<file path="src/rtl/cpu7_csr_wpipe_pkg.sv">
// Shared types and defaults for the cpu7 CSR write pipeline.
// Latency: none (types, defaults and a combinational stage-op helper only).
// Backpressure: stage op gives kill priority over hold.
package cpu7_csr_wpipe_pkg;

  localparam int unsigned CSR_ADDR_W_DEF = 14;
  localparam int unsigned CSR_DATA_W_DEF = 32;
  localparam int unsigned CSR_CNT_W_DEF  = 32;

  typedef enum logic [1:0] {
    STG_LOAD = 2'd0,
    STG_HOLD = 2'd1,
    STG_KILL = 2'd2
  } stg_op_e;

  function automatic stg_op_e stg_op(input logic hold, input logic kill);
    if (kill)      return STG_KILL;
    else if (hold) return STG_HOLD;
    else           return STG_LOAD;
  endfunction

endpackage

</file>
<file path="src/rtl/cpu7_csr_wstage.sv">
// One CSR write pipeline stage: valid bit plus address/data, with hold and kill.
// Kill clears only the valid bit; address/data keep whatever they held.
module cpu7_csr_wstage
  import cpu7_csr_wpipe_pkg::*;
#(
  parameter int unsigned ADDR_W = CSR_ADDR_W_DEF,
  parameter int unsigned DATA_W = CSR_DATA_W_DEF
) (
  input  logic              clk,
  input  logic              reset,
  input  logic              hold_i,
  input  logic              kill_i,
  input  logic              vld_i,
  input  logic [ADDR_W-1:0] addr_i,
  input  logic [DATA_W-1:0] data_i,
  output logic              vld_o,
  output logic [ADDR_W-1:0] addr_o,
  output logic [DATA_W-1:0] data_o
);

  logic              vld_q,  vld_d;
  logic [ADDR_W-1:0] addr_q, addr_d;
  logic [DATA_W-1:0] data_q, data_d;

  always_comb begin
    vld_d  = vld_q;
    addr_d = addr_q;
    data_d = data_q;
    case (stg_op(hold_i, kill_i))
      STG_LOAD: begin
        vld_d  = vld_i;
        addr_d = addr_i;
        data_d = data_i;
      end
      STG_KILL: vld_d = 1'b0;
      default:  ;
    endcase
  end

  always_ff @(posedge clk or posedge reset) begin
    if (reset) begin
      vld_q  <= 1'b0;
      addr_q <= '0;
      data_q <= '0;
    end else begin
      vld_q  <= vld_d;
      addr_q <= addr_d;
      data_q <= data_d;
    end
  end

  assign vld_o  = vld_q;
  assign addr_o = addr_q;
  assign data_o = data_q;

endmodule

</file>
<file path="src/rtl/cpu7_csr_wpipe.sv">
// CSR write pipeline D->E->M with a valid/ready commit port out of M.
// E/M feed the D-stage CSR bypass; commit back-pressure freezes both stages.
module cpu7_csr_wpipe
  import cpu7_csr_wpipe_pkg::*;
#(
  parameter int unsigned ADDR_W = CSR_ADDR_W_DEF,
  parameter int unsigned DATA_W = CSR_DATA_W_DEF,
  parameter int unsigned CNT_W  = CSR_CNT_W_DEF
) (
  input  logic              clk,
  input  logic              reset,
  input  logic              csr_wen_d,
  input  logic [ADDR_W-1:0] csr_waddr_d,
  input  logic [DATA_W-1:0] csr_wdata_d,
  input  logic              stall,
  input  logic              flush,
  input  logic              csr_commit_ready,
  output logic              csr_wen_e,
  output logic [ADDR_W-1:0] csr_waddr_e,
  output logic [DATA_W-1:0] csr_wdata_e,
  output logic              csr_wen_m,
  output logic [ADDR_W-1:0] csr_waddr_m,
  output logic [DATA_W-1:0] csr_wdata_m,
  output logic              csr_commit_valid,
  output logic [ADDR_W-1:0] csr_commit_addr,
  output logic [DATA_W-1:0] csr_commit_data,
  output logic              csr_stall_req,
  output logic              csr_wr_pending,
  output logic [CNT_W-1:0]  csr_commit_cnt
);

  logic             hold;
  logic             commit_fire;
  logic [CNT_W-1:0] cnt_q, cnt_d;

  // An M write waiting on the register file freezes E too, so nothing overtakes it.
  assign hold = stall | (csr_wen_m & ~csr_commit_ready);

  cpu7_csr_wstage #(.ADDR_W(ADDR_W), .DATA_W(DATA_W)) u_stage_e (
    .clk    (clk),
    .reset  (reset),
    .hold_i (hold),
    .kill_i (flush),
    .vld_i  (csr_wen_d),
    .addr_i (csr_waddr_d),
    .data_i (csr_wdata_d),
    .vld_o  (csr_wen_e),
    .addr_o (csr_waddr_e),
    .data_o (csr_wdata_e)
  );

  cpu7_csr_wstage #(.ADDR_W(ADDR_W), .DATA_W(DATA_W)) u_stage_m (
    .clk    (clk),
    .reset  (reset),
    .hold_i (hold),
    .kill_i (flush),
    .vld_i  (csr_wen_e),
    .addr_i (csr_waddr_e),
    .data_i (csr_wdata_e),
    .vld_o  (csr_wen_m),
    .addr_o (csr_waddr_m),
    .data_o (csr_wdata_m)
  );

  assign csr_commit_valid = csr_wen_m & ~flush & ~stall;
  assign csr_commit_addr  = csr_waddr_m;
  assign csr_commit_data  = csr_wdata_m;
  assign commit_fire      = csr_commit_valid & csr_commit_ready;

  assign csr_stall_req  = csr_wen_m & ~csr_commit_ready & ~flush;
  assign csr_wr_pending = csr_wen_e | csr_wen_m;

  assign cnt_d = cnt_q + {{(CNT_W-1){1'b0}}, commit_fire};

  always_ff @(posedge clk or posedge reset) begin
    if (reset) cnt_q <= '0;
    else       cnt_q <= cnt_d;
  end

  assign csr_commit_cnt = cnt_q;

endmodule

</file>
<file path="config.mk">
export PLATFORM = ihp-sg13g2
export DESIGN_NAME = cpu7_csr_wpipe
export DESIGN_NICKNAME = d
export VERILOG_FILES = /design/src/rtl/cpu7_csr_wpipe_pkg.sv /design/src/rtl/cpu7_csr_wstage.sv /design/src/rtl/cpu7_csr_wpipe.sv
export SDC_FILE = /design/constraint.sdc
export NUM_CORES = 1
export LEC_CHECK = 0
export BUFFER_PORTS_ARGS = -buffer_cell sg13g2_buf_2
export CORE_MARGIN = 18
export CORE_UTILIZATION = 44
export DETAILED_ROUTE_END_ITERATION = 10
export GPL_ROUTABILITY_DRIVEN = 0
export PLACE_DENSITY = 0.74
export SETUP_SLACK_MARGIN = 0.2
export SLEW_MARGIN = 20
export SYNTH_ARGS = -nofsm -noshare
export SYNTH_HDL_FRONTEND = slang
export SYNTH_SLANG_ARGS = --single-unit
</file>
<file path="constraint.sdc">
create_clock -name clk -period 3.75 [get_ports clk]
set_input_delay 0.375 -clock clk [delete_from_list [all_inputs] [get_ports clk]]
set_output_delay 0.375 -clock clk [all_outputs]
set_load 0.1 [all_outputs]
</file>
==> metrics.cfg, run 1 <==
[outcome]
status=finished, violations left
violations=fanout limit

[setup_path]
rrSetupSlack_ns=2.18
crit_chain=nand2b_1 > nand2b_1 > buf_1 > buf_1 > buf_1 > mux2_1
crit_fanout=8
timing.rr.end=u_stage_e.data_o[13]
path_class=reg -> reg
cp_slowest_stage_delay_ns=0.25
rr_startpoint=u_stage_m.vld_o
crit_slowest_cell=buf_1
reg2reg_depth=6
critPathCaptureType=flip-flop
crit_start=u_stage_m.vld_o
cp-start-kind=flip-flop
cpMostUsedCell=buf_1
arrival_ns=1.80
crit_required_ns=3.99

[route]
drc=0
wirelength_um=20500
vias=3647
viasPerCell=5.63
drt-initial-drc-count=162
antenna_left=0
wire_per_inst_um=31.7
first_pass_iters=4

[die]
die_w_um=184
core_area_um2=21200
start_util=0.455
die_h_um=184
ios=227
rows=38
dieArea_um2=33900
taps=0

[pwr]
ir_drop_mv=4.40
comb_power_share=0.295
clock_power_share=0.313
power.share.sequential=0.391
power.density_nw_per_um2=432
power_mw=5.61
switching_share=0.350
switching_power_mw=1.96
p_int_mw=3.65
power_leakage_nw=625

[clock_network]
cts_tree=built
clk_latency_ns=0.36
cts_resized=0
clk_pin_slew_ns=0.02
clock-sinks=126
cts-root-buf=buf_8
h-tree-depth=5
ctsHoldBuffers=0
cts_setup_buffers=0
cts_buffers=49
clk_path_buf_depth=3

[timing]
drv_fanout=1
worstMarginPinSlew_ns=0.508
finalHoldViolations=0
drv_slew=0
fin_setup_tns_ns=0
period_share=0.418
fmax_mhz=639
setup_ws_ns=2.18
fin_hold_ws_ns=0.165
finalSetupViolations=0
fin_skew_ns=0.00677
min_period_ns=1.57
grt_setup_unrepaired=false
max_slew_margin=0.797

[grt]
grt_use_metal3=0.140
grt_pass1_vias=4102
grt_use_metal4=0
grtUsageTotal=0.0800
use_metal2=0.185
grt_pass1_wl_um=30600
grt_antenna_before_repair=0
grt_max_degree=17
busiest_layer=Metal2
grt_overflow=0

[final_layout]
num_antenna_cells=0
layout_common_cells=226 x buf_2, 126 x dfrbpq_1, 92 x mux2_1
final_cell_area_um2=13000
final_common_cell=buf_2
final_core_util=0.612
drive_gt1_frac=0.437
nNetsFinal=700
fin_cells=648
syn2layout_area_growth_pct=34.7

[worst_hold_path]
min_path_type=in -> reg
min_from=flush
min_to=u_stage_e.vld_o
worstHoldPathCells=2

[logic_synthesis]
synth-seq-area-share=0.639
syn_inst=396
avgSynthCellArea_um2=24.4
syn_area_um2=9650
synth.distinct_cells=24
ys_ff_latch=126
synthesis.nets=448
synth_area_leader_cell=dfrbpq_1
yosysTopAreaCellShare=0.639
yosys-top-cells-area=dfrbpq_1 64%, mux2_1 17%, buf_1 4.4%, xnor2_1 2.7%, xor2_1 2.1%
yosysWarnings=1

[placed_design]
port_buffers=226
place_area_um2=11500
hpwlAfterDp_um=15900
dp_cells=597
place_ws_ns=1.92

[flow_run]
cap_violations=0

-- worst max-delay path: cells and delay by family (launching register included) --
kind,cells,cell delay [ns]
buf+inv,3,0.66
flops,1,0.24
mux,1,0.21
simple gates,2,0.34
-- per-layer routing --
metal / routed length [um] / vias to the layer above / share of wire
Metal1: - / 1937 / -
Metal2: 10400 / 1699 / 0.51
Metal3: 10000 / 11 / 0.49
Metal4: 52 / 0 / 0.0025
Metal5: 0 / - / 0
-- flip-flops by register name, summed over array words and instances (netlist names) --
signal / flops
u_stage_m.data_o: 32
csr_commit_cnt: 32
u_stage_m.vld_o: 1
u_stage_m.addr_o: 14
u_stage_e.vld_o: 1
u_stage_e.data_o: 32
u_stage_e.addr_o: 14
-- cell type report --
type                    instances  area (um^2)
clock inverters                 2         10.9
repair buffers                265         2330
flip-flops and latches        126         6170
multi-input cells             200         2950
fillers                      1044         8230
clock buffers                  49         1500
inverters                       6         32.7
-- how the worst max path moves through the flow --
stage                                 endpoint  slack (ns)  cells after the start
after floorplan              csr_commit_cnt[0]        1.01                      1
after global placement     u_stage_m.data_o[3]        2.00                      7
after detailed placement  u_stage_e.data_o[13]        1.92                      7
after CTS                 u_stage_e.data_o[13]        2.14                      6
after global routing      u_stage_e.data_o[10]        2.03                      6
final                     u_stage_e.data_o[13]        2.18                      6
-- cells by family after synthesis --
| kind of cell | share of synthesized area |
|---|---|
| buffers and inverters | 0.0551 |
| DFF | 0.639 |
| AOI/OAI and AO/OA | 0.00282 |
| xor gates and xnor gates | 0.0481 |
| and+or+nand+nor | 0.0816 |
| muxes | 0.173 |
-- power by group through the flow --
stage          clock, mW  combinational, mW  sequential [mW]
2_1_floorplan          0              0.657             2.92
3_5_place_dp           0               1.66             2.21
4_1_cts             1.78               1.67             2.20
6_report            1.76               1.66             2.20
3_3_place_gp           0               1.66             2.20
5_1_grt             1.85               1.70             2.22
-- synthesized netlist by cell type --
library cell and n:
nand3_1 10, nand2_1 11, buf_8 1, nor4_1 5
nand2b_1 2, and4_2 1, xor2_1 14, and2_1 9
nor4_2 7, a21oi_1 3, nor2_1 3, nor2b_1 2
or2_1 2, nor3_1 3, dfrbpq_1 126, xnor2_1 18
buf_2 2, buf_1 59, and3_1 3, nand4_1 13
mux2_1 92, and4_1 2, inv_1 6, buf_4 2
(Power assumes the default switching activity.)
==> inputs of run 2 (changes only) <==
--- a/config.mk
+++ b/config.mk
@@ -5,6 +5,7 @@
 export SDC_FILE = /design/constraint.sdc
 export NUM_CORES = 1
 export LEC_CHECK = 0
+export ABC_AREA = 1
 export BUFFER_PORTS_ARGS = -buffer_cell sg13g2_buf_2
 export CORE_MARGIN = 18
 export CORE_UTILIZATION = 44
==> constraint.sdc (replaced) <==
create_clock -name clk -period 1.6 [get_ports clk]
set_input_delay 0.16 -clock clk [delete_from_list [all_inputs] [get_ports clk]]
set_output_delay 0.16 -clock clk [all_outputs]
set_load 0.1 [all_outputs]
==> run 2 against run 1 <==
  * The run ends with fanout limit, setup timing unresolved
  * Worst hold slack worse by 0.11 ns
  * First-iteration DRC count is 41% higher
  * Wire length is 6.6% higher
  * Global-route usage is 0.77 points higher
  * Setup slack worse by 2.4 ns
  * Design area is 7.3% higher
  * Clock-buffer cell count is 1 higher
  * Synthesized cell count is 1.8% lower
  * Clock power is 130% higher
  * Largest power group unchanged
==> metrics.cfg, run 2 <==
[setup_path]
crit_slowest_cell=dfrbpq_2
cp_slowest_stage_delay_ns=0.18
crit_chain=nand2_2 > nor3_2 > nand4_1 > buf_2 > nor3_2 > nand4_1 > nor3_2 > nand4_1 > nor3_2 > nand4_1 > nor3_2 > buf_1 > nand4_1 > nand2_1
rr_startpoint=u_stage_m.vld_o
crit_fanout=3
crit_required_ns=1.84
arrival_ns=2.10
crit_start=u_stage_m.vld_o
cp-start-kind=flip-flop
critPathCaptureType=flip-flop
path_class=reg -> reg

[timing]
period_share=1.16
min_period_ns=1.86
max_slew_margin=0.906
finalHoldViolations=0
setup_ws_ns=-0.262
drv_slew=0
finalSetupViolations=12
fin_skew_ns=0.00779
drv_fanout=1
grt_setup_unrepaired=true
fin_hold_ws_ns=0.0502
fmax_mhz=537
worstMarginPinSlew_ns=0.236

[logic_synthesis]
synthesis.nets=441
ys_ff_latch=126
yosysTopAreaCellShare=0.664
yosys-top-cells-area=dfrbpq_1 66%, mux2_1 17%, buf_1 4.5%, xnor2_1 1.7%, xor2_1 1.7%
synthMostInstantiatedCell=dfrbpq_1
avgSynthCellArea_um2=23.9
synth-seq-area-share=0.664
synth_area_leader_cell=dfrbpq_1
synth_top_flop_cell=dfrbpq_1
synth.distinct_cells=19
syn_inst=389
yosysWarnings=1
syn_area_um2=9290
synth.top_cells.by_count=126 x dfrbpq_1, 88 x mux2_1, 57 x buf_1

[grt]
grt_antenna_before_repair=0
grt_overflow=0
grtUsageTotal=0.0877
grt_pass1_vias=4235
grt_pass1_wl_um=32500
grt_max_degree=17

[outcome]
violations=fanout limit, setup timing
status=finished, violations left

[die]
die_h_um=181
rows=38
ios=227
dieArea_um2=32900
core_area_um2=20800
start_util=0.446
taps=0
die_w_um=181

[final_layout]
fin_cells=740
final_core_util=0.670
final_cell_area_um2=13900
num_antenna_cells=0
fillers=893
layout_common_cells=241 x buf_2, 122 x dfrbpq_1, 88 x mux2_1
nNetsFinal=791
drive_gt1_frac=0.427
final_common_cell=buf_2
syn2layout_area_growth_pct=50.1

[route]
wire_per_inst_um=29.6
drc=0
viasPerCell=5.35
vias=3957
drt-initial-drc-count=228
wirelength_um=21900
first_pass_iters=4
antenna_left=0

[clock_network]
cts_tree=built
cts_buffers=49
clk_path_buf_depth=3
clk_latency_ns=0.36
clk_pin_slew_ns=0.02
clock-sinks=126
cts-root-buf=buf_8
h-tree-depth=5

[pwr]
power_leakage_nw=575
ir_drop_mv=5.53
power.density_nw_per_um2=941

[placed_design]
place_area_um2=11400
hpwlAfterDp_um=15800
dp_cells=617
port_buffers=226

[worst_hold_path]
min_path_type=in -> async

[flow_run]
cap_violations=0

[run 2: changes by cell type in the layout (fill, tap and decap cells not counted), moves of 7 or more]
cell           change
and2_1             -8
buf_1             +27
buf_2             +15
dlygate4sd3_1     +47
inv_1             +15
nand2_1            +7
nor4_2             -7
o21ai_1            +7
xnor2_1            -7
[run 2: cell families after synthesis]
group / after synthesis / share of synthesized area
xor+xnor: 22 / 0.0344
simple gates: 57 / 0.0557
compound gates: 15 / 0.0146
buf+inv: 81 / 0.0592
mux: 88 / 0.172
flops: 126 / 0.664
[run 2: area by class of cell]
cell class / instances / area, um^2 / area share
flip-flops and latches: 126 / 6180 / 0.443
multi-input cells: 182 / 2610 / 0.187
inverters: 24 / 147 / 0.0105
clock buffers: 50 / 1510 / 0.108
repair buffers: 356 / 3490 / 0.250
clock inverters: 2 / 10.9 / 0.000780
[run 2: what timing repair did]
action                     in CTS  in global routing
hold buffers                   46                  1
hold endpoints to repair       46                  1
setup endpoints to repair      20                 21
resized for setup               6                 12
setup buffers                  14                 10
pin swaps                       6                  4
[run 2: layer usage]
| metal | part of all wire | vias up | track usage | routed length, um |
|---|---|---|---|---|
| Metal1 | - | 2066 | - | - |
| Metal5 | 0.00014 | - | 0 | 3 |
| Metal2 | 0.56 | 1850 | 0.231 | 12300 |
| Metal3 | 0.43 | 39 | 0.131 | 9420 |
| Metal4 | 0.0084 | 2 | 0.000273 | 184 |
[run 2: power by group]
part | internal [mW] | switching (mW)
Combinational | 0.774 | 3.14
Clock | 2.97 | 1.16
Sequential | 4.84 | 0.252
[run 2: final timing paths]
kind	endpoint	slack, ns	cells past startpoint
worst max-delay path	csr_commit_cnt[31]	-0.26	14
worst min-delay path	u_stage_e.data_o[18]	0.05	2
worst max register to register	csr_commit_cnt[31]	-0.26	14
worst min register to register	csr_commit_cnt[20]	0.29	1
max in group asynchronous	u_stage_e.data_o[3]	1.00	4
min in group clk	csr_commit_cnt[0]	0.07	4
[run 2: worst max-delay path, delay by kind of cell, from the launching register on]
family | cells | cell delay, ns
DFF | 1 | 0.18
and+or+nand+nor | 12 | 1.34
buffers and inverters | 2 | 0.21
[run 2: stage by stage]
| step | setup WS (ns) | TNS [ns] | power (mW) |
|---|---|---|---|
| 6_report | -0.262 | -1.93 | 13.1 |
| 5_1_grt | -0.462 | -4.57 | 13.5 |
| 4_1_cts | -0.264 | -1.81 | 13.2 |
| 3_5_place_dp | -0.377 | -2.71 | 8.95 |
| 3_3_place_gp | -0.315 | -2.09 | 8.92 |
| 2_1_floorplan | -0.817 | -7.42 | 8.23 |
